This design was run with a modified .lib file in place of the original IHP SG13G2 PDK's. Gate delays, capacitances and power were changed (see the excerpt below), so these are not the results of the original IHP SG13G2. The PDK's .lef, .gds and wire RC files are unchanged.

**config.mk**
```make
export PLATFORM = ihp-sg13g2
export DESIGN_NAME = data_cache
export DESIGN_NICKNAME = d
export VERILOG_FILES = /design/src/rtl/data_cache_pkg.sv /design/src/rtl/data_cache_cache_line_array.sv /design/src/rtl/data_cache.sv
export SDC_FILE = /design/constraint.sdc
export NUM_CORES = 1
export LEC_CHECK = 0
export BUFFER_PORTS_ARGS = -buffer_cell sg13g2_buf_2
export CAP_MARGIN = 20
export CORE_MARGIN = 20
export CORE_UTILIZATION = 39
export CTS_CLUSTER_SIZE = 4
export DETAILED_ROUTE_END_ITERATION = 10
export HOLD_SLACK_MARGIN = 0.15
export LIB_FILES = /design/modified/sg13g2_stdcell_typ_1p20V_25C.lib
export RECOVER_POWER = 50
export SLEW_MARGIN = 30
export SYNTH_ARGS = -nofsm -noshare
export SYNTH_HDL_FRONTEND = slang
export SYNTH_SLANG_ARGS = --single-unit
export TNS_END_PERCENT = 1
```
**constraint.sdc**
```tcl
create_clock -name clk -period 2.9 [get_ports clk]
set_clock_uncertainty 0.15 [all_clocks]
set_input_delay 0.29 -clock clk [delete_from_list [all_inputs] [get_ports clk]]
set_output_delay 0.29 -clock clk [all_outputs]
set_load 0.03 [all_outputs]
```
**src/rtl/data_cache_pkg.sv**
```systemverilog
// Shared types for the data cache: access sizes, controller states and the
// byte-enable decode used for partial stores.
package data_cache_pkg;

   typedef enum logic [1:0] {
      SIZE_BYTE = 2'b00,
      SIZE_HALF = 2'b01,
      SIZE_WORD = 2'b10
   } size_e;

   typedef enum logic [0:0] {
      IDLE = 1'b0,
      FILL = 1'b1
   } state_e;

   // Lane mask for a store; the reserved size code behaves as a full word.
   function automatic logic [3:0] byte_enable(input logic [1:0] size, input logic [1:0] offset);
      logic [3:0] be;
      case (size)
         SIZE_BYTE: be = 4'b0001 << offset;
         SIZE_HALF: be = 4'b0011 << offset;
         default:   be = 4'b1111;
      endcase
      return be;
   endfunction

endpackage

```
**src/rtl/data_cache_cache_line_array.sv**
```systemverilog
// Direct-mapped line storage: resettable valid bits plus unreset tag/data
// arrays with a full-line fill port and a byte-enable store port.
module cache_line_array #(
   parameter int ADDRESS_LENGTH = 32,
   parameter int SET_BITS       = 3,
   parameter int TAG_BITS       = ADDRESS_LENGTH - SET_BITS - 2
) (
   input  logic                      clk,
   input  logic                      rst_n,
   input  logic [SET_BITS-1:0]       index,
   input  logic [TAG_BITS-1:0]       tag,
   input  logic                      inv_all,
   input  logic                      fill_en,
   input  logic [ADDRESS_LENGTH-1:0] fill_data,
   input  logic                      store_en,
   input  logic [3:0]                store_be,
   input  logic [ADDRESS_LENGTH-1:0] store_data,
   output logic                      hit,
   output logic [ADDRESS_LENGTH-1:0] line_data
);
   localparam int LINES = 1 << SET_BITS;

   logic [LINES-1:0]          valid_r;
   logic [TAG_BITS-1:0]       tag_r  [LINES];
   logic [ADDRESS_LENGTH-1:0] data_r [LINES];

   assign hit       = valid_r[index] && (tag_r[index] == tag);
   assign line_data = data_r[index];

   // Valid bits; invalidate-all wins over a fill landing in the same cycle.
   always_ff @(posedge clk or negedge rst_n) begin
      if (!rst_n) begin
         valid_r <= '0;
      end else if (inv_all) begin
         valid_r <= '0;
      end else if (fill_en) begin
         valid_r[index] <= 1'b1;
      end else begin
         valid_r <= valid_r;
      end
   end

   // Tag and data payload; contents are meaningless until the valid bit is set.
   always_ff @(posedge clk) begin
      if (fill_en) begin
         tag_r[index]  <= tag;
         data_r[index] <= fill_data;
      end else if (store_en) begin
         for (int i = 0; i < 4; i++) begin
            if (store_be[i]) begin
               data_r[index][8*i +: 8] <= store_data[8*i +: 8];
            end
         end
      end
   end

endmodule

```
**src/rtl/data_cache.sv**
```systemverilog
// Direct-mapped, write-through, no-write-allocate data cache with a two-state
// fill controller, memory store strobe decode and load hit/miss statistics.
module data_cache
   import data_cache_pkg::*;
#(
   parameter int ADDRESS_LENGTH = 32,
   parameter int SET_BITS       = 3
) (
   input  logic                      clk,
   input  logic                      rst_n,
   input  logic                      cpu_re,
   input  logic                      cpu_we,
   input  logic [1:0]                cpu_size,
   input  logic [ADDRESS_LENGTH-1:0] cpu_a,
   input  logic [ADDRESS_LENGTH-1:0] cpu_wd,
   output logic [ADDRESS_LENGTH-1:0] cpu_rd,
   output logic                      stall,
   input  logic                      flush,
   output logic [ADDRESS_LENGTH-1:0] mem_a,
   output logic [ADDRESS_LENGTH-1:0] mem_wd,
   output logic                      mem_sw,
   output logic                      mem_sh,
   output logic                      mem_sb,
   input  logic [ADDRESS_LENGTH-1:0] mem_rd,
   output logic [31:0]               hit_cnt,
   output logic [31:0]               miss_cnt
);
   localparam int TAG_BITS = ADDRESS_LENGTH - SET_BITS - 2;

   state_e                    state_r;
   logic [31:0]               hit_cnt_r;
   logic [31:0]               miss_cnt_r;
   logic                      hit_s;
   logic [ADDRESS_LENGTH-1:0] line_data_s;
   logic                      fill_en_s;
   logic                      store_en_s;
   logic                      load_s;
   logic [3:0]                store_be_s;
   logic [ADDRESS_LENGTH-1:0] store_data_s;

   // A simultaneous load and store request is a store.
   assign load_s       = cpu_re && !cpu_we;
   assign store_be_s   = byte_enable(cpu_size, cpu_a[1:0]);
   assign store_data_s = cpu_wd << {cpu_a[1:0], 3'b000};
   assign mem_wd       = cpu_wd;
   assign hit_cnt      = hit_cnt_r;
   assign miss_cnt     = miss_cnt_r;

   cache_line_array #(
      .ADDRESS_LENGTH (ADDRESS_LENGTH),
      .SET_BITS       (SET_BITS),
      .TAG_BITS       (TAG_BITS)
   ) u_lines (
      .clk        (clk),
      .rst_n      (rst_n),
      .index      (cpu_a[SET_BITS+1:2]),
      .tag        (cpu_a[ADDRESS_LENGTH-1:SET_BITS+2]),
      .inv_all    (flush),
      .fill_en    (fill_en_s),
      .fill_data  (mem_rd),
      .store_en   (store_en_s),
      .store_be   (store_be_s),
      .store_data (store_data_s),
      .hit        (hit_s),
      .line_data  (line_data_s)
   );

   // CPU/memory side decode; reset masks everything so outputs drop at once.
   always_comb begin
      stall      = 1'b0;
      cpu_rd     = '0;
      mem_a      = cpu_a;
      mem_sw     = 1'b0;
      mem_sh     = 1'b0;
      mem_sb     = 1'b0;
      fill_en_s  = 1'b0;
      store_en_s = 1'b0;
      if (!rst_n) begin
         stall = 1'b0;
      end else if (state_r == FILL) begin
         stall     = 1'b1;
         mem_a     = {cpu_a[ADDRESS_LENGTH-1:2], 2'b00};
         fill_en_s = 1'b1;
      end else if (cpu_we) begin
         case (cpu_size)
            SIZE_BYTE: mem_sb = 1'b1;
            SIZE_HALF: mem_sh = 1'b1;
            default:   mem_sw = 1'b1;
         endcase
         store_en_s = hit_s;
      end else if (cpu_re) begin
         if (hit_s) begin
            cpu_rd = line_data_s;
         end else begin
            stall = 1'b1;
         end
      end else begin
         cpu_rd = '0;
      end
   end

   // Fill controller and load statistics; a fill always lasts exactly one cycle.
   always_ff @(posedge clk or negedge rst_n) begin
      if (!rst_n) begin
         state_r    <= IDLE;
         hit_cnt_r  <= 32'd0;
         miss_cnt_r <= 32'd0;
      end else begin
         case (state_r)
            IDLE: begin
               if (load_s && !hit_s) begin
                  state_r    <= FILL;
                  miss_cnt_r <= miss_cnt_r + 32'd1;
               end else if (load_s) begin
                  state_r   <= IDLE;
                  hit_cnt_r <= hit_cnt_r + 32'd1;
               end else begin
                  state_r <= IDLE;
               end
            end
            FILL:    state_r <= IDLE;
            default: state_r <= IDLE;
         endcase
      end
   end

endmodule

```
**ihp-sg13g2_excerpts/config.mk**
```make
# Excerpt of ihp-sg13g2/config.mk
# The design's config.mk overrides what is set with ?=.
export DONT_USE_CELLS += \
sg13g2_lgcp_1 \
sg13g2_sighold \
sg13g2_slgcp_1 \
sg13g2_dfrbp_2
export IO_PLACER_V ?= Metal2
export IO_PLACER_H ?= Metal3
export MIN_ROUTING_LAYER    ?= Metal2
export MAX_ROUTING_LAYER    ?= Metal5
```
**ihp-sg13g2_excerpts/tech.lef**
```lef
# Excerpt of ihp-sg13g2/lef/sg13g2_tech.lef
LAYER Metal1
  TYPE ROUTING ;
  DIRECTION HORIZONTAL ;
  PITCH 0.42 ;
  WIDTH 0.16 ;
END Metal1
LAYER Metal2
  TYPE ROUTING ;
  DIRECTION VERTICAL ;
  PITCH 0.48 ;
  WIDTH 0.20 ;
END Metal2
LAYER Metal3
  TYPE ROUTING ;
  DIRECTION HORIZONTAL ;
  PITCH 0.42 ;
  WIDTH 0.20 ;
END Metal3
LAYER Metal4
  TYPE ROUTING ;
  DIRECTION VERTICAL ;
  PITCH 0.48 ;
  WIDTH 0.20 ;
END Metal4
LAYER Metal5
  TYPE ROUTING ;
  DIRECTION HORIZONTAL ;
  PITCH 0.42 ;
  WIDTH 0.20 ;
END Metal5
# Excerpt of ihp-sg13g2/lef/sg13g2_stdcell.lef
SITE CoreSite
  CLASS CORE ;
  SIZE 0.48 BY 3.78 ;
END CoreSite
```
**ihp-sg13g2_excerpts/setRC.tcl**
```tcl
# Excerpt of ihp-sg13g2/setRC.tcl
# Resistance in kohm and capacitance in pF, per um of wire. Final timing uses extracted values instead.
set_layer_rc -layer Metal2 -resistance 2.53519E-03 -capacitance 1.69121E-04
set_layer_rc -layer Metal3 -resistance 1.54329E-03 -capacitance 1.82832E-04
set_layer_rc -layer Metal4 -resistance 6.31424E-04 -capacitance 1.66454E-04
set_layer_rc -layer Metal5 -resistance 6.84051E-04 -capacitance 8.57431E-05
set_wire_rc -signal -resistance 2.07259E-03 -capacitance 1.73072E-04
set_wire_rc -clock -resistance 2.48603E-03 -capacitance 1.44812E-04
```
**ihp-sg13g2_excerpts/modified/cells.lib**
```liberty
/* modified .lib: these are not the original PDK's values */
/* An excerpt, not the whole library; the values are the modified ones that the flow read. It holds,
   for a selection of cell families, the type with the most total area after synthesis of the first
   run. It also covers part of the worst setup path after layout of the first run. Some of that
   path's arcs have their delay table, with only the index points near the path's slews and loads.
   Of an arc's conditions, only those that set its delay on the path are kept. The other tables are
   samples, cut to their first index points. Everything else is left out. */
/* /design/modified/sg13g2_stdcell_typ_1p20V_25C.lib (modified) */
library (sg13g2_stdcell_typ_1p20V_25C) {
  delay_model : table_lookup;
  capacitive_load_unit (1,pf);
  leakage_power_unit : "1pW";
  time_unit : "1ns";
  voltage_unit : "1V";
  input_threshold_pct_fall : 50;
  input_threshold_pct_rise : 50;
  nom_voltage : 1.2;
  output_threshold_pct_fall : 50;
  output_threshold_pct_rise : 50;
  slew_lower_threshold_pct_fall : 20;
  slew_lower_threshold_pct_rise : 20;
  slew_upper_threshold_pct_fall : 80;
  slew_upper_threshold_pct_rise : 80;
  power_lut_template (POWER_7x7ds1) {
    variable_1 : input_transition_time;
    variable_2 : total_output_net_capacitance;
  }
  lu_table_template (TIMING_DELAY_7x7ds1) {
    variable_1 : input_net_transition;
    variable_2 : total_output_net_capacitance;
  }
  power_lut_template (passive_POWER_7x1ds1) {
    variable_1 : input_transition_time;
  }
  cell (sg13g2_a221oi_1) {
    area : 14.5152;
    cell_leakage_power : 67.8781;
    pin (Y) {
      direction : "output";
      function : "!((A1*A2)+(B1*B2)+C1)";
      timing () {
        related_pin : "A1";
        timing_sense : negative_unate;
        timing_type : combinational;
        cell_rise (TIMING_DELAY_7x7ds1) {
          index_1 ("0.0186, 0.0966");
          index_2 ("0.001, 0.0234");
          values ( \
            "0.0864999, 0.248954", \
            "0.109461, 0.273618" \
          );
        }
      }
      internal_power () {
        related_pin : "C1";
        rise_power (POWER_7x7ds1) {
          index_1 ("0.0186, 0.0966, 0.174");
          index_2 ("0.001, 0.0234, 0.039");
          values ( \
            "0.00250409, 0.00271404, 0.00271474", \
            "0.00240781, 0.00255346, 0.0025767", \
            "0.00249825, 0.00255679, 0.00253672" \
          );
        }
      }
    }
    pin (A1) {
      direction : "input";
      capacitance : 0.00255123;
    }
    pin (A2) {
      direction : "input";
      capacitance : 0.00258212;
    }
    pin (B1) {
      direction : "input";
      capacitance : 0.0025151;
    }
    pin (B2) {
      direction : "input";
      capacitance : 0.00259771;
    }
    pin (C1) {
      direction : "input";
      capacitance : 0.00245607;
    }
  }
  cell (sg13g2_and2_1) {
    area : 9.072;
    cell_leakage_power : 70.1811;
    pin (X) {
      direction : "output";
      function : "(A*B)";
    }
    pin (A) {
      direction : "input";
      capacitance : 0.00203405;
    }
    pin (B) {
      direction : "input";
      capacitance : 0.0020289;
    }
  }
  cell (sg13g2_and4_1) {
    area : 14.5152;
    pin (X) {
      direction : "output";
      function : "(A*B*C*D)";
      timing () {
        related_pin : "D";
        timing_sense : positive_unate;
        timing_type : combinational;
        cell_rise (TIMING_DELAY_7x7ds1) {
          index_1 ("0.0186, 0.0966");
          index_2 ("0.001, 0.0234");
          values ( \
            "0.113132, 0.180237", \
            "0.135771, 0.203187" \
          );
        }
      }
    }
    pin (A) {
      direction : "input";
      capacitance : 0.00189582;
    }
    pin (B) {
      direction : "input";
      capacitance : 0.00199663;
    }
    pin (C) {
      direction : "input";
      capacitance : 0.00199295;
    }
    pin (D) {
      direction : "input";
      capacitance : 0.00199932;
    }
  }
  cell (sg13g2_buf_1) {
    area : 7.2576;
    cell_leakage_power : 71.7061;
    pin (X) {
      direction : "output";
      function : "A";
    }
    pin (A) {
      direction : "input";
      capacitance : 0.00185598;
    }
  }
  cell (sg13g2_buf_2) {
    area : 9.072;
    pin (X) {
      direction : "output";
      function : "A";
      timing () {
        related_pin : "A";
        timing_sense : positive_unate;
        timing_type : combinational;
        cell_rise (TIMING_DELAY_7x7ds1) {
          index_1 ("0.0186, 0.0966, 0.174, 0.3294");
          index_2 ("0.001, 0.0468, 0.078");
          values ( \
            "0.033641, 0.0757212, 0.10198", \
            "0.056105, 0.0988338, 0.125064", \
            "0.0706398, 0.114257, 0.140528", \
            "0.0916752, 0.13783, 0.163673" \
          );
        }
      }
    }
    pin (A) {
      direction : "input";
      capacitance : 0.00214779;
    }
  }
  cell (sg13g2_dfrbpq_1) {
    area : 48.9888;
    cell_leakage_power : 393.097;
    pin (Q) {
      direction : "output";
      function : "IQ";
      timing () {
        related_pin : "CLK";
        timing_sense : non_unate;
        timing_type : rising_edge;
        cell_rise (TIMING_DELAY_7x7ds1) {
          index_1 ("0.0186, 0.0966, 0.174");
          index_2 ("0.001, 0.0234, 0.039");
          values ( \
            "0.12036, 0.170598, 0.203951", \
            "0.14929, 0.199971, 0.233413", \
            "0.169055, 0.219643, 0.253077" \
          );
        }
      }
    }
    pin (CLK) {
      direction : "input";
      capacitance : 0.00238192;
      internal_power () {
        rise_power (passive_POWER_7x1ds1) {
          index_1 ("0.0186, 0.0966, 0.174");
          values ( \
            "0.00817463, 0.00788877, 0.00790831" \
          );
        }
      }
    }
    pin (D) {
      direction : "input";
      capacitance : 0.00122087;
    }
    pin (RESET_B) {
      direction : "input";
      capacitance : 0.00437453;
    }
    ff (IQ,IQN) {
      clear : "RESET_B'";
      clocked_on : "CLK";
      next_state : "D";
    }
  }
  cell (sg13g2_inv_1) {
    area : 5.4432;
    cell_leakage_power : 37.8019;
    pin (Y) {
      direction : "output";
      function : "!(A)";
      timing () {
        related_pin : "A";
        timing_sense : negative_unate;
        timing_type : combinational;
        cell_rise (TIMING_DELAY_7x7ds1) {
          index_1 ("0.0186, 0.0966, 0.174");
          index_2 ("0.001, 0.0234, 0.039");
          values ( \
            "0.0197421, 0.081501, 0.123012", \
            "0.0382401, 0.122284, 0.165448", \
            "0.0474809, 0.154589, 0.202788" \
          );
        }
      }
    }
    pin (A) {
      direction : "input";
      capacitance : 0.00217926;
    }
  }
  cell (sg13g2_mux2_1) {
    area : 18.144;
    cell_leakage_power : 147.803;
    pin (X) {
      direction : "output";
      function : "(!S*A0)+(S*A1)";
      internal_power () {
        related_pin : "S";
        rise_power (POWER_7x7ds1) {
          index_1 ("0.0186, 0.0966, 0.174");
          index_2 ("0.001, 0.0234, 0.039");
          values ( \
            "0.00626297, 0.00652559, 0.00654456", \
            "0.00619995, 0.00644924, 0.00648954", \
            "0.00617842, 0.00637886, 0.00642137" \
          );
        }
      }
    }
    pin (A0) {
      direction : "input";
      capacitance : 0.00255811;
    }
    pin (A1) {
      direction : "input";
      capacitance : 0.00265384;
    }
    pin (S) {
      direction : "input";
      capacitance : 0.00464629;
    }
  }
  cell (sg13g2_mux4_1) {
    area : 38.1024;
    pin (X) {
      direction : "output";
      function : "(A0*(!S0*!S1))+(A1*(S0*!S1))+(A2*(!S0*S1))+(A3*(S0*S1))";
      timing () {
        related_pin : "S1";
        timing_sense : negative_unate;
        timing_type : combinational;
        when : "(A0 * !A2 * !S0)";
        cell_fall (TIMING_DELAY_7x7ds1) {
          index_1 ("0.0966, 0.174, 0.3294");
          index_2 ("0.001, 0.0234");
          values ( \
            "0.107738, 0.1677", \
            "0.12424, 0.183849", \
            "0.147055, 0.20651" \
          );
        }
      }
    }
    pin (A0) {
      direction : "input";
      capacitance : 0.00255981;
    }
    pin (A1) {
      direction : "input";
      capacitance : 0.00253896;
    }
    pin (A2) {
      direction : "input";
      capacitance : 0.00255857;
    }
    pin (A3) {
      direction : "input";
      capacitance : 0.00261539;
    }
    pin (S0) {
      direction : "input";
      capacitance : 0.00758888;
    }
    pin (S1) {
      direction : "input";
      capacitance : 0.00461661;
    }
  }
  cell (sg13g2_nand2_1) {
    area : 7.2576;
    cell_leakage_power : 72.3086;
    pin (Y) {
      direction : "output";
      function : "!(A*B)";
    }
    pin (A) {
      direction : "input";
      capacitance : 0.00222217;
    }
    pin (B) {
      direction : "input";
      capacitance : 0.00229315;
    }
  }
  cell (sg13g2_nand4_1) {
    area : 10.8864;
    pin (Y) {
      direction : "output";
      function : "!(A*B*C*D)";
      timing () {
        related_pin : "A";
        timing_sense : negative_unate;
        timing_type : combinational;
        cell_fall (TIMING_DELAY_7x7ds1) {
          index_1 ("0.0186, 0.0966");
          index_2 ("0.001, 0.0234");
          values ( \
            "0.047428, 0.196054", \
            "0.0691256, 0.223686" \
          );
        }
      }
    }
    pin (A) {
      direction : "input";
      capacitance : 0.00221069;
    }
    pin (B) {
      direction : "input";
      capacitance : 0.00231796;
    }
    pin (C) {
      direction : "input";
      capacitance : 0.00233238;
    }
    pin (D) {
      direction : "input";
      capacitance : 0.00230949;
    }
  }
  cell (sg13g2_nor2_1) {
    area : 7.2576;
    cell_leakage_power : 68.8265;
    pin (Y) {
      direction : "output";
      function : "!(A+B)";
    }
    pin (A) {
      direction : "input";
      capacitance : 0.0031319;
    }
    pin (B) {
      direction : "input";
      capacitance : 0.00300663;
    }
  }
  cell (sg13g2_nor2b_1) {
    area : 9.072;
    pin (Y) {
      direction : "output";
      function : "!(A+!B_N)";
      timing () {
        related_pin : "A";
        timing_sense : negative_unate;
        timing_type : combinational;
        cell_rise (TIMING_DELAY_7x7ds1) {
          index_1 ("0.174, 0.3294");
          index_2 ("0.001, 0.0234, 0.039");
          values ( \
            "0.0593177, 0.198914, 0.275948", \
            "0.0734813, 0.247792, 0.332669" \
          );
        }
      }
    }
    pin (A) {
      direction : "input";
      capacitance : 0.00301118;
    }
    pin (B_N) {
      direction : "input";
      capacitance : 0.00233391;
    }
  }
  cell (sg13g2_o21ai_1) {
    area : 9.072;
    cell_leakage_power : 91.1808;
    pin (Y) {
      direction : "output";
      function : "!((A1+A2)*B1)";
      timing () {
        related_pin : "A1";
        timing_sense : negative_unate;
        timing_type : combinational;
        cell_rise (TIMING_DELAY_7x7ds1) {
          index_1 ("0.0186, 0.0966, 0.174");
          index_2 ("0.001, 0.0234");
          values ( \
            "0.0367628, 0.122995", \
            "0.0524416, 0.140818", \
            "0.0626362, 0.156071" \
          );
        }
      }
    }
    pin (A1) {
      direction : "input";
      capacitance : 0.00225894;
    }
    pin (A2) {
      direction : "input";
      capacitance : 0.0022382;
    }
    pin (B1) {
      direction : "input";
      capacitance : 0.00215045;
    }
  }
  cell (sg13g2_or3_1) {
    area : 12.7008;
    cell_leakage_power : 58.523;
    pin (X) {
      direction : "output";
      function : "(A+B+C)";
    }
    pin (A) {
      direction : "input";
      capacitance : 0.00262017;
    }
    pin (B) {
      direction : "input";
      capacitance : 0.00255291;
    }
    pin (C) {
      direction : "input";
      capacitance : 0.00242711;
    }
  }
  cell (sg13g2_or4_1) {
    area : 14.5152;
    pin (X) {
      direction : "output";
      function : "(A+B+C+D)";
      timing () {
        related_pin : "C";
        timing_sense : positive_unate;
        timing_type : combinational;
        cell_fall (TIMING_DELAY_7x7ds1) {
          index_1 ("0.0966, 0.174");
          index_2 ("0.0648, 0.108, 0.18");
          values ( \
            "0.29066, 0.365585, 0.487975", \
            "0.308227, 0.382941, 0.505151" \
          );
        }
      }
    }
    pin (A) {
      direction : "input";
      capacitance : 0.00261373;
    }
    pin (B) {
      direction : "input";
      capacitance : 0.00252212;
    }
    pin (C) {
      direction : "input";
      capacitance : 0.00248903;
    }
    pin (D) {
      direction : "input";
      capacitance : 0.00240611;
    }
  }
  cell (sg13g2_tiehi) {
    area : 7.2576;
    cell_leakage_power : 29.033;
    pin (L_HI) {
      direction : "output";
      function : "1";
    }
  }
  cell (sg13g2_xnor2_1) {
    area : 14.5152;
    cell_leakage_power : 122.703;
    pin (Y) {
      direction : "output";
      function : "!(A^B)";
      timing () {
        related_pin : "B";
        timing_sense : non_unate;
        timing_type : combinational;
        cell_rise (TIMING_DELAY_7x7ds1) {
          index_1 ("0.0186, 0.0966");
          index_2 ("0.001, 0.0234");
          values ( \
            "0.0334694, 0.127949", \
            "0.0535618, 0.153518" \
          );
        }
      }
    }
    pin (A) {
      direction : "input";
      capacitance : 0.00427256;
    }
    pin (B) {
      direction : "input";
      capacitance : 0.00386712;
    }
  }
}
```
# results with the modified .lib
=== Word level (Yosys, flattened, before mapping) ===
Memory sizes are Yosys's and may differ from the RTL's.
Cells that the tools add are included.

* Flip-flop bits (word level): 73
* Input port bits: 103
* Logic and storage cells: 93
* Output and inout port bits: 164
* Memories: 2
* Memory bits (writable): 472

* Muxes and demuxes: 60
* Add/sub/neg operators: 2
* Shift-type cells: 3
* Bitwise operators: 7
* $lt $le $gt $ge: 2
* Reductions and logical operators: 11
* Equality and inequality tests: 2

{| class="wikitable"
|+ Memory list
! memory !! words !! bits a word !! read ports !! clocked after memory_dff !! write ports !! line !! RTL
|-
| u_lines.data_r || 8 || 32 || 1 || 0 || 1 || data_cache_cache_line_array.sv:25 || <nowiki>logic [ADDRESS_LENGTH-1:0] data_r [LINES];</nowiki>
|-
| u_lines.tag_r || 8 || 27 || 1 || 0 || 1 || data_cache_cache_line_array.sv:24 || <nowiki>logic [TAG_BITS-1:0] tag_r [LINES];</nowiki>
|}

{| class="wikitable"
|+ Operators with widths
! cell !! number
|-
| 2-to-1 mux 32 bit || 5
|-
| adder 32 x 1 -> 32 bit (second input constant) || 2
|-
| 2-to-1 mux 8 bit || 6
|-
| 2-to-1 mux 1 bit || 43
|-
| << shifter 32 x 5 -> 32 bit || 1
|-
| equality test 27 bit || 1
|-
| bitwise OR 8 bit || 1
|-
| case mux 4 bit (2 select lines) || 1
|-
| logical AND 1 bit || 4
|-
| < comparator 3 x 4 -> 1 bit (second input constant) || 1
|-
| 2-to-1 mux 2 bit || 2
|-
| bitwise OR 1 bit || 4
|-
| << shifter 1 x 2 -> 4 bit (first input constant) || 1
|-
| << shifter 2 x 2 -> 4 bit (first input constant) || 1
|-
| binary-select mux 1 bit (select 3 bit) || 1
|-
| demux 1 bit (select 3 bit) || 1
|-
| greater-or-equal comparator 3 x 1 -> 1 bit (second input constant) || 1
|-
| AND reduction 3 bit || 1
|-
| equality test 2 x 1 -> 1 bit (second input constant) || 1
|-
| zero test 1 bit || 2
|-
| zero test 2 bit || 1
|-
| inverter 1 bit || 2
|-
| case mux 1 bit (2 select lines) || 1
|-
| AND reduction 2 bit || 1
|-
| 2 further kinds || 2
|}

=== Longest topological paths before layout ===
Gate-level depths: netlist of the first run.

* Depth in word-level cells: 10
* Gate-level depth with buffers: 17

=== Modules after synthesis ===
Synthesis of the first run repeated with hierarchy kept, for this count alone.

* Cell total of the unflattened synthesis: 2485
* Area, all modules: 47419.0 um2

{| class="wikitable"
|+ Modules (own cells, without submodules)
! module !! area each (um2) !! times used !! cells each
|-
| cache_line_array || 40210.4 || 1 || 2012
|-
| data_cache || 7208.6 || 1 || 473
|}

=== Worst setup path after synthesis of the first run ===
No wires, ideal clock.

* Path type: input to output
* From: in cpu_a[2]
* To: out cpu_rd[25]
* Data required time: 2.460 ns
* Buffers on the path: 6
* Setup slack: 0.905 ns
* Stages: 15
* Arrival: 1.555 ns
* Cell sequence: buf_8 -> buf_8 -> mux2_1 -> mux4_1 -> xnor2_1 -> nand4_1 -> nor3_2 -> nand4_1 -> or2_1 -> buf_4 -> buf_8 -> or4_1 -> buf_2 -> buf_4 -> nor2_1

* Cells in the longest elaborated chain, start to end: 8

{| class="wikitable"
|+ Ends and longest elaborated chain
! what !! line !! RTL
|-
| from (decl) || data_cache.sv:14 || <nowiki>input logic [ADDRESS_LENGTH-1:0] cpu_a,</nowiki>
|-
| memory read (8 x 27 bit) or binary-select mux 1 bit (select 3 bit) (tied branches) || - ||
|-
| equality test 27 bit or 2-to-1 mux 1 bit (tied branches) || data_cache_cache_line_array.sv:27 || <nowiki>assign hit = valid_r[index] && (tag_r[index] == tag);</nowiki>
|-
| logical AND 1 bit || data_cache_cache_line_array.sv:27 ||
|-
| 2-to-1 mux 32 bit * || data_cache.sv:92 || <nowiki>if (hit_s) begin</nowiki>
|-
| 2-to-1 mux 32 bit * || data_cache.sv:91 || <nowiki>end else if (cpu_re) begin</nowiki>
|-
| 2-to-1 mux 32 bit * || data_cache.sv:84 || <nowiki>end else if (cpu_we) begin</nowiki>
|-
| 2-to-1 mux 32 bit * || data_cache.sv:80 || <nowiki>end else if (state_r == FILL) begin</nowiki>
|-
| 2-to-1 mux 32 bit * || data_cache.sv:78 || <nowiki>if (!rst_n) begin</nowiki>
|-
| to (decl) || data_cache.sv:16 || <nowiki>output logic [ADDRESS_LENGTH-1:0] cpu_rd,</nowiki>
|}

Mark *: on every way between the ends. The rest lies on a longest branch, timed or not. The select of a mux whose other input is x is not followed.

=== Final worst setup path of the first run ===
* From: in cpu_a[3]
* To: out cpu_rd[0]

Same word-level chain as after synthesis.

=== The excerpt's cells in the synthesized netlist of the first run ===
{| class="wikitable"
|+ Cells by type
! library cell !! number !! total area (um2)
|-
| dfrbpq_1 || 545 || 26698.9
|-
| mux2_1 || 302 || 5479.5
|-
| a221oi_1 || 278 || 4035.2
|-
| o21ai_1 || 292 || 2649.0
|-
| buf_1 || 346 || 2511.1
|-
| nor2_1 || 322 || 2336.9
|-
| nand2_1 || 294 || 2133.7
|-
| mux4_1 || 25 || 952.6
|-
| xnor2_1 || 61 || 885.4
|-
| nand4_1 || 50 || 544.3
|-
| nor2b_1 || 54 || 489.9
|-
| and2_1 || 49 || 444.5
|-
| buf_2 || 43 || 390.1
|-
| inv_1 || 27 || 147.0
|-
| and4_1 || 7 || 101.6
|-
| or3_1 || 4 || 50.8
|-
| or4_1 || 3 || 43.5
|-
| tiehi || 1 || 7.3
|-
| types not in the excerpt (17) || 394 || 4944.6
|-
| all cells || 3097 || 54846.1
|}

=== Slew, load and delay along the final worst setup path of the first run ===
With extracted wires. A load is pins plus wire; the timer also models wire resistance, so a delay can differ from the table's value at that load.

* Path type: input to output
* Input arrival: 0.2900 ns

{| class="wikitable"
|+ Arc by arc
! library cell !! arc !! transitions !! input wire delay (ns) !! slew at the input (ns) !! fanout !! load (pF) !! arc delay (ns)
|-
| buf_2 || A->X || rise->rise || 0.0002 || 0.0004 || 8 || 0.0476 || 0.0702
|-
| buf_1 || A->X || rise->rise || 0.0002 || 0.0621 || 8 || 0.0839 || 0.1806
|-
| buf_2 || A->X || rise->rise || 0.0000 || 0.2067 || 8 || 0.0771 || 0.1427
|-
| mux4_1 || S1->X || rise->fall || 0.0004 || 0.0984 || 1 || 0.0045 || 0.1174
|-
| mux2_1 || A1->X || fall->fall || 0.0000 || 0.0321 || 1 || 0.0043 || 0.0862
|-
| xnor2_1 || B->Y || fall->rise || 0.0000 || 0.0291 || 2 || 0.0163 || 0.1011
|-
| and3_1 || A->X || rise->rise || 0.0005 || 0.1131 || 1 || 0.0056 || 0.1153
|-
| and4_1 || D->X || rise->rise || 0.0001 || 0.0345 || 1 || 0.0066 || 0.1345
|-
| nand4_1 || A->Y || rise->fall || 0.0001 || 0.0417 || 2 || 0.0099 || 0.1136
|-
| or2_1 || A->X || fall->fall || 0.0001 || 0.1175 || 7 || 0.0384 || 0.1725
|-
| or4_1 || C->X || fall->fall || 0.0013 || 0.0988 || 5 || 0.0967 || 0.3444
|-
| nor2b_1 || A->Y || fall->rise || 0.0032 || 0.2399 || 1 || 0.0285 || 0.2453
|-
| buf_2 || A->X || rise->rise || 0.0013 || 0.2253 || 1 || 0.0347 || 0.1099
|}

* Arrival: 2.2320 ns
* Data required time: 2.4600 ns
* Setup slack: 0.2280 ns

# results with the modified .lib
==> results of run 1 <==
==> power by group <==
group	switching [W]	total (W)	internal (W)
combinational	0.00103	0.00229	0.00126
sequential	0.000211	0.00839	0.00818
clock	0.00310	0.00954	0.00645
total	0.00433	0.0202	0.0159
==> sequential cells by signal, indices dropped and copies added, names as in the netlist <==
register and flops:
u_lines.data_r 256, hit_cnt 32, u_lines.valid_r 8, state_r 1, u_lines.tag_r 216, miss_cnt 32
==> cell families (layout without fill, tap and decap cells) <==
| logic type | after synthesis | after routing | share of synthesized area |
|---|---|---|---|
| AOI/OAI and AO/OA | 724 | 724 | 0.152 |
| xor gates and xnor gates | 88 | 88 | 0.0233 |
| buffers and inverters | 491 | 1714 | 0.0809 |
| DFF | 545 | 545 | 0.487 |
| muxes | 327 | 327 | 0.117 |
| other | 1 | 472 | 0.000132 |
| and+or+nand+nor | 921 | 921 | 0.140 |
==> Yosys cell counts, drive strengths merged, types with 28 or more instances <==
| library cell | count |
|---|---|
| and2 | 49 |
| nor4 | 47 |
| nand3 | 42 |
| buf | 463 |
| inv | 28 |
| a221oi | 278 |
| nand4 | 50 |
| nor2 | 322 |
| a22oi | 134 |
| nand2 | 295 |
| mux2 | 302 |
| nor2b | 54 |
| dfrbpq | 545 |
| xnor2 | 61 |
| o21ai | 292 |
==> worst paths after layout <==
path	cells past startpoint	start	endpoint	slack (ns)
setup / recovery	13	cpu_a[3]	cpu_rd[0]	0.23
hold / removal	3	hit_cnt[23]	hit_cnt[24]	0.15
setup reg to reg	14	u_lines.tag_r[0][17]	u_lines.data_r[5][14]	0.61
hold reg to reg	3	hit_cnt[23]	hit_cnt[24]	0.15
max in group asynchronous	7	rst_n	u_lines.valid_r[2]	1.70
min in group asynchronous	2	rst_n	miss_cnt[12]	0.32
==> layer usage <==
layer   track usage  part of all wire  vias up
Metal1            -                 -    14519
Metal2        0.285              0.54    14270
Metal3        0.161              0.41      999
Metal4      0.00267             0.047       23
Metal5            0           0.00080        -
==> worst min-delay path, cell delays in order (launching register included) <==
cell      delay (ns)
dfrbpq_1        0.13
and2_1          0.07
nand3_1         0.04
xnor2_1         0.03
==> stage by stage <==
stage / area [um2] / power (W)
global placement: 59600 / 0.00963
CTS: 81200 / 0.0200
detailed placement: 59600 / 0.00967
finish: 81000 / 0.0202
floorplan: 58300 / 0.00923
global route: 81000 / 0.0208
==> cell type report <==
class	instances	area (um2)
clock buffers	195	8850
clock inverters	2	12.7
fillers	6854	57700
inverters	28	154
multi-input cells	2060	23700
flip-flops and latches	545	26700
tie cells	472	3430
repair buffers	1489	18200
==> what timing repair did <==
action	4_1_cts	5_1_grt
setup endpoints to repair	0	0
resized for setup	0	0
hold buffers	778	4
hold endpoints to repair	545	12
==> qor.txt, run 1 <==
clk buf depth -> 4
main flop type after synthesis -> dfrbpq_1
Metal4 routed WL -> 6910 um
wire length on Metal3 -> 60700 um
Post-DP HPWL -> 94000 um
max-fanout violation count -> 1
CP Launch Type -> primary input
vias in the first global route -> 29880
final worst slack -> 0.228 ns
Worst Path Arrival -> 2.23 ns
Crit Path Class -> in2out
Avg Cell Area, Syn -> 17.7 um2
H-tree depth reported by CTS -> 5
sequential element share of the synthesized area -> 0.487
clock latency on the worst-skew pair -> 0.22 ns
routed via count -> 29811
Initial Util -> 0.395
fmax -> 374 MHz
post-layout util -> 0.584
Crit. End Element -> output port
top post-synthesis cells by area -> dfrbpq_1 49%, mux2_1 10%, a221oi_1 7.4%
DP Worst Slack -> 0.284 ns
Max-cap violations -> 0
Hold Vio Cnt, Final -> 0
Routed Antenna Nets -> 0
Yosys warnings -> 1
first-pass GRT wire length -> 224000 um
Num CTS Buffers -> 186
DR iter-0 viols -> 2166
fin. max-slew vios -> 0
Final GP Congestion -> 0.514
#FFs+latches synth -> 545
Unique masters post-synth -> 35
placed insts -> 3812
clock-pin slew reported for the worst setup and hold paths after clock tree synthesis -> 0.01 ns
Vias/cell -> 6.22
CP Cell Sequence -> buf_2 -> buf_1 -> buf_2 -> mux4_1 -> mux2_1 -> xnor2_1 -> and3_1 -> and4_1 -> nand4_1 -> or2_1 -> or4_1 -> nor2b_1 -> buf_2
core area -> 139000 um2
share of the synthesized area in the top cell type -> 0.487
Worst Tran Pin Value -> 0.391 ns
area leader, netlist -> dfrbpq_1
most frequent cells in the layout -> 782 x dlygate4sd3_1, 558 x buf_1, 545 x dfrbpq_1
largest net degree at the start of global routing -> 17
antenna fix cells -> 0
# nets final -> 4885
peak supply drop -> 5.12 mV
Chip Height -> 415 um
Die ar. -> 172000 um2
Crit Path Max Fanout -> 8
First-pass DRT Iterations -> 5
Total GRT Usage -> 0.109
most used cell, CP -> buf_2
Critical-path top delay cell -> or4_1
synthesized area -> 54900 um2
# rows -> 98
worst path bufs/invs -> 4
max incr delay on CP -> 0.34 ns
RSZ-0062 raised after global routing -> false
DRC -> 0
Clock Tree Root -> buf_16
I/O Buffers -> 266
CTS tree -> built
worst hold margin -> 0.149 ns
Slew HR -> 0.844
total global routing overflow -> 0
setup violators final -> 0
WL per Instance -> 30.9 um
CP delay by family, top -> simple AND/OR/NAND/NOR gates
WL final -> 148000 um
commonest non-fill, non-tap cell in the layout -> dlygate4sd3_1
Non-Filler Instances -> 4791
Die W -> 415 um
Min-Delay Path Class -> reg2reg
Final Cycle Share -> 0.921
P per Cell Area -> 250 nW/um2
# Taps -> 0
wl on Metal2 -> 80600 um
clk sinks -> 545
failing checks -> max-fanout violations
setup TNS -> 0 ns
post-route minimum period -> 2.67 ns
setup bufs post-CTS -> 0
area grow syn2layout -> 47.7%
cells after synthesis -> 3097
outcome -> finished with violations
CP required -> 2.46 ns
Leak Pwr -> 2400 nW
share of cells above drive strength 1 -> 0.0747
number of antenna violations at the first check in global routing -> 0
I/O Pins -> 267
Power figures use the tool's default switching activity.
==> inputs of run 2 (changes only) <==
Settings changed: MAX_ROUTING_LAYER set to Metal4.
# results with the modified .lib
==> run 2 against run 1 <==
  * The run still ends with max-fanout violations unresolved
  * Cell area is the same
  * Worst hold slack improved by 0.0045 ns
  * Register-to-register slack barely moved
  * Die area unchanged
  * First-iteration DRC count shrank 2.2%
  * Sequential share of layout area is the same
  * Non-clock buffer count unchanged
==> qor.txt, run 2 (synthesis gave the netlist of run 1 again) <==
max-fanout violation count -> 1
antenna fix cells -> 0
Final Cycle Share -> 0.935
Routed Antenna Nets -> 0
Reg-to-Reg Start -> u_lines.tag_r[1][11]
hold path depth -> 3
CP Cell Sequence -> buf_2 -> buf_1 -> buf_1 -> mux2_1 -> a22oi_1 -> nand3_1 -> xor2_1 -> nor2b_1 -> nand4_1 -> or2_1 -> or4_1 -> nor2b_1 -> buf_2
DRC -> 0
Clock Power Share -> 0.472
total global routing overflow -> 0
Vias/cell -> 6.23
Min-Delay Path Class -> reg2reg
fillcell total -> 6854
Final GP Congestion -> 0.639
r2r worst-path depth -> 12
CP required -> 2.46 ns
WHS Endpoint -> hit_cnt[24]
Crit Path Class -> in2out
Critical-path top delay cell -> or4_1
post-route minimum period -> 2.71 ns
RSZ-0062 raised after global routing -> false
Worst Tran Pin Value -> 0.385 ns
Crit. End Element -> output port
First-pass DRT Iterations -> 5
setup TNS -> 0 ns
commonest non-fill, non-tap cell in the layout -> dlygate4sd3_1
Net Switching -> 0.00432 W
clock latency on the worst-skew pair -> 0.22 ns
Non-Filler Instances -> 4791
placed insts -> 3812
Placed Area -> 59600 um2
core area -> 139000 um2
Worst Path Arrival -> 2.27 ns
Max-cap violations -> 0
Die W -> 415 um
outcome -> finished with violations
biggest regs -> u_lines.data_r x256, u_lines.tag_r x216
I/O Pins -> 267
first-pass GRT wire length -> 225000 um
Clock Tree Root -> buf_16
DR iter-0 viols -> 2118
max incr delay on CP -> 0.34 ns
max reg flops -> 256
worst path bufs/invs -> 4
clk buf depth -> 4
post_cts resized -> 0
WL final -> 148000 um
WL per Instance -> 30.9 um
routed via count -> 29837
Biggest register -> u_lines.data_r
hold-fix buffers at CTS -> 778
fmax -> 369 MHz
largest net degree at the start of global routing -> 17
fin. max-slew vios -> 0
P per Cell Area -> 250 nW/um2
CP delay by family, top -> simple AND/OR/NAND/NOR gates
CTS tree -> built
Crit Path Max Fanout -> 8
Hold Vio Cnt, Final -> 0
Initial Util -> 0.395
Slew HR -> 0.847
share of cells above drive strength 1 -> 0.0747
peak supply drop -> 5.13 mV
Num CTS Buffers -> 186
setup bufs post-CTS -> 0
P_int -> 0.0159 W
r2r setup slk -> 0.61 ns
# nets final -> 4885
Sw Ratio -> 0.214
Chip Height -> 415 um
setup violators final -> 0
Leak Pwr -> 2400 nW
Total GRT Usage -> 0.150
clock-pin slew reported for the worst setup and hold paths after clock tree synthesis -> 0.01 ns
FF-to-FF End -> u_lines.data_r[5][14]
most frequent cells in the layout -> 782 x dlygate4sd3_1, 558 x buf_1, 545 x dfrbpq_1
register share of total power -> 0.415
Die ar. -> 172000 um2
failing checks -> max-fanout violations
Post-DP HPWL -> 94000 um
clk sinks -> 545
final instance area -> 81000 um2
# Taps -> 0
vias in the first global route -> 30042
I/O Buffers -> 266
Worst Hold Launch -> hit_cnt[23]
CP Launch Type -> primary input
number of antenna violations at the first check in global routing -> 0
# rows -> 98
H-tree depth reported by CTS -> 5
area grow syn2layout -> 47.7%
combinational power share -> 0.113
[run 2: cell counts in the layout (fill, tap and decap cells not counted)]
No cell type changed its count.
[run 2: power groups by stage]
stage / combinational, W / clock [W] / sequential (W)
6_report: 0.00229 / 0.00954 / 0.00839
3_5_place_dp: 0.00124 / 0 / 0.00843
4_1_cts: 0.00217 / 0.00948 / 0.00835
5_1_grt: 0.00248 / 0.00994 / 0.00843
3_3_place_gp: 0.00121 / 0 / 0.00842
2_1_floorplan: 0.000855 / 0 / 0.00837
[run 2: metrics by stage]
step,util,hold slack [ns],total power [W],worst slack [ns]
floorplan,-,0.0353,0.00923,0.905
detailed placement,0.430,0.0456,0.00967,0.284
global route,0.584,0.163,0.0208,0.0694
finish,0.584,0.153,0.0202,0.189
global placement,0.430,0.0432,0.00963,0.310
CTS,0.585,0.150,0.0200,0.272
[run 2: final cells by class]
cell class | count | area [um2] | share of cell area
clock buffer | 195 | 8850 | 0.109
clock inverter | 2 | 12.7 | 0.000157
inverter | 28 | 154 | 0.00190
multi-input combinational | 2060 | 23700 | 0.293
sequential | 545 | 26700 | 0.330
tie | 472 | 3430 | 0.0423
timing repair buffer | 1489 | 18200 | 0.224
[run 2: layer usage]
layer	routed length (um)	vias up	global-route usage
Metal1	-	14516	-
Metal2	80100	14277	0.284
Metal3	60800	1044	0.162
Metal4	7270	0	0.00338
Metal5	0	-	-
[run 2: how the worst max path moves through the flow]
stage	cells past startpoint	slack, ns	to	start
4_1_cts	13	0.27	cpu_rd[0]	cpu_a[2]
2_1_floorplan	15	0.90	cpu_rd[25]	cpu_a[2]
3_3_place_gp	13	0.31	cpu_rd[0]	cpu_a[3]
5_1_grt	13	0.07	cpu_rd[0]	cpu_a[3]
6_report	13	0.19	cpu_rd[0]	cpu_a[4]
3_5_place_dp	15	0.28	cpu_rd[0]	cpu_a[3]
[run 2: worst reg2reg max path, stage by stage, from the launching register on]
cell	delay, ns
dfrbpq_1	0.14
mux2_1	0.12
mux4_1	0.17
xnor2_1	0.08
nand4_1	0.21
or3_1	0.24
buf_1	0.11
buf_1	0.09
buf_1	0.08
buf_1	0.14
nor4_2	0.30
a221oi_1	0.13
dlygate4sd3_1	0.25
==> inputs of run 3 (changes only) <==
Clock period 2.9 ns to 2.8 ns, I/O delays scaled along.
# results with the modified .lib
==> run 3 against run 2 <==
  * The run still ends with max-fanout violations unresolved
  * Final cell count increased by 1.4%
  * Via count increased by 0.94%
  * First-iteration DRC count decreased by 1.0%
  * Combinational power increased by 4%
  * Global-route usage about the same
  * Sequential cell count unchanged
  * Die area unchanged
  * Count of clock-buffer cells in the layout unchanged
  * Utilization increased by 0.73 points
  * Cell area increased by 1.2%
  * Non-clock buffer count increased by 67
  * Sequential share of layout area decreased by 0.41 points
  * Critical path type is now in2reg
  * Highest routed layer unchanged
==> qor.txt, run 3 (synthesis gave the netlist of run 1 again) <==
outcome -> finished with violations
failing checks -> max-fanout violations
most frequent cells in the layout -> 840 x dlygate4sd3_1, 568 x buf_1, 545 x dfrbpq_1
P per Cell Area -> 255 nW/um2
Biggest register -> u_lines.data_r
fin. max-slew vios -> 0
CP Cell Sequence -> buf_1 -> buf_1 -> buf_1 -> buf_1 -> mux2_1 -> a22oi_1 -> and2_1 -> xor2_1 -> nand3_1 -> or3_1 -> nor3_1 -> buf_2 -> buf_1 -> buf_1 -> nand4_1 -> xnor2_1 -> dlygate4sd3_1
antenna fix cells -> 0
post-route minimum period -> 2.57 ns
peak supply drop -> 4.94 mV
Final Cycle Share -> 0.918
DR iter-0 viols -> 2096
commonest non-fill, non-tap cell in the layout -> dlygate4sd3_1
Clock Tree Root -> buf_16
fmax -> 389 MHz
Metal4 usage -> 0.00416
post_cts resized -> 0
r2r worst-path depth -> 14
routed via count -> 30117
max incr delay on CP -> 0.30 ns
WL per Instance -> 30.7 um
Vias/cell -> 6.20
Total GRT Usage -> 0.151
Slew HR -> 0.822
total global routing overflow -> 0
First-pass DRT Iterations -> 5
first-pass GRT wire length -> 225000 um
Pwr Total -> 0.0209 W
# rows -> 98
setup TNS -> 0 ns
RSZ-0062 raised after global routing -> false
I/O Pins -> 267
DRC -> 0
hold path depth -> 2
Crit Path Max Fanout -> 8
Worst Tran Pin Value -> 0.446 ns
max-fanout violation count -> 1
Metal3 Usage GRT -> 0.159
Chip Height -> 415 um
biggest regs -> u_lines.data_r x256, u_lines.tag_r x216
WL final -> 149000 um
Num CTS Buffers -> 186
Leak Pwr -> 2380 nW
core area -> 139000 um2
setup violators final -> 0
clock-pin slew reported for the worst setup and hold paths after clock tree synthesis -> 0.01 ns
CTS tree -> built
r2r setup slk -> 0.56 ns
Die W -> 415 um
Die ar. -> 172000 um2
H-tree depth reported by CTS -> 5
largest net degree at the start of global routing -> 17
Final GP Congestion -> 0.642
Crit Path Class -> in2reg
GRT busiest layer -> Metal2
Min-Delay Path Class -> reg2reg
CP delay by family, top -> buffers and inverters
share of cells above drive strength 1 -> 0.0735
Hold Vio Cnt, Final -> 0
# nets final -> 4952
Max-cap violations -> 0
I/O Buffers -> 266
placed insts -> 3821
Critical-path top delay cell -> nor3_1
most used cell, CP -> buf_1
Worst Hold Launch -> miss_cnt[19]
clk sinks -> 545
setup bufs post-CTS -> 0
number of antenna violations at the first check in global routing -> 1
clock latency on the worst-skew pair -> 0.21 ns
# Taps -> 0
Initial Util -> 0.395
vias in the first global route -> 30127
hold-fix buffers at CTS -> 804
Reg-to-Reg Start -> u_lines.tag_r[0][17]
Post-DP HPWL -> 94000 um
Worst Setup SP -> cpu_a[3]
worst path bufs/invs -> 8
Crit. End Element -> register
Worst Path Arrival -> 2.54 ns
FF-to-FF End -> hit_cnt[7]
Non-Filler Instances -> 4858
WHS Endpoint -> miss_cnt[19]
max reg flops -> 256
clk buf depth -> 4
Routed Antenna Nets -> 0
CP Launch Type -> primary input
grt Metal2 use -> 0.286
area grow syn2layout -> 49.5%
CP required -> 2.77 ns
[run 3: worst max-delay path by stage]
| stage | endpoint | slack, ns | cells after the start |
|---|---|---|---|
| 6_report | hit_cnt[7] | 0.23 | 17 |
| 3_3_place_gp | u_lines.data_r[7][8] | 0.37 | 16 |
| 4_1_cts | cpu_rd[19] | 0.31 | 14 |
| 5_1_grt | cpu_rd[19] | 0.11 | 14 |
| 3_5_place_dp | u_lines.data_r[1][8] | 0.30 | 16 |
| 2_1_floorplan | cpu_rd[25] | 0.82 | 15 |
[run 3: metal layers]
| layer | wire length [um] | vias up |
|---|---|---|
| Metal5 | 0 | - |
| Metal4 | 7190 | 0 |
| Metal3 | 60800 | 1080 |
| Metal2 | 81300 | 14385 |
| Metal1 | - | 14652 |
[run 3: stage by stage]
| step | utilization | setup slack, ns | hold slack (ns) | instance area, um2 |
|---|---|---|---|---|
| finish | 0.591 | 0.231 | 0.135 | 82000 |
| detailed placement | 0.430 | 0.302 | 0.0476 | 59700 |
| CTS | 0.589 | 0.306 | 0.103 | 81700 |
| global route | 0.591 | 0.109 | 0.150 | 82000 |
| floorplan | - | 0.825 | 0.0353 | 58300 |
| global placement | 0.430 | 0.366 | 0.0450 | 59700 |
[run 3: area by class of cell]
type | count | area (um2)
Inverter | 28 | 154
Clock inverter | 2 | 12.7
Clock buffer | 195 | 8850
Fill cell | 6747 | 56700
Tie cell | 472 | 3430
Timing Repair Buffer | 1556 | 19200
Multi-Input combinational cell | 2060 | 23700
Sequential cell | 545 | 26700
[run 3: report_power, final]
group	internal (W)	switching (W)
clock network	0.00668	0.00318
logic	0.00133	0.00106
registers	0.00847	0.000235
[run 3: worst reg2reg max path, stage by stage, from the launching register on]
cell and delay, ns:
dfrbpq_1 0.12, dlygate4sd3_1 0.22, inv_1 0.04, o21ai_1 0.05
a221oi_1 0.11, xor2_1 0.09, nand4_1 0.11, or3_1 0.24
nor3_1 0.31, buf_2 0.12, buf_1 0.08, buf_1 0.10
nand4_1 0.12, xnor2_1 0.07, dlygate4sd3_1 0.22
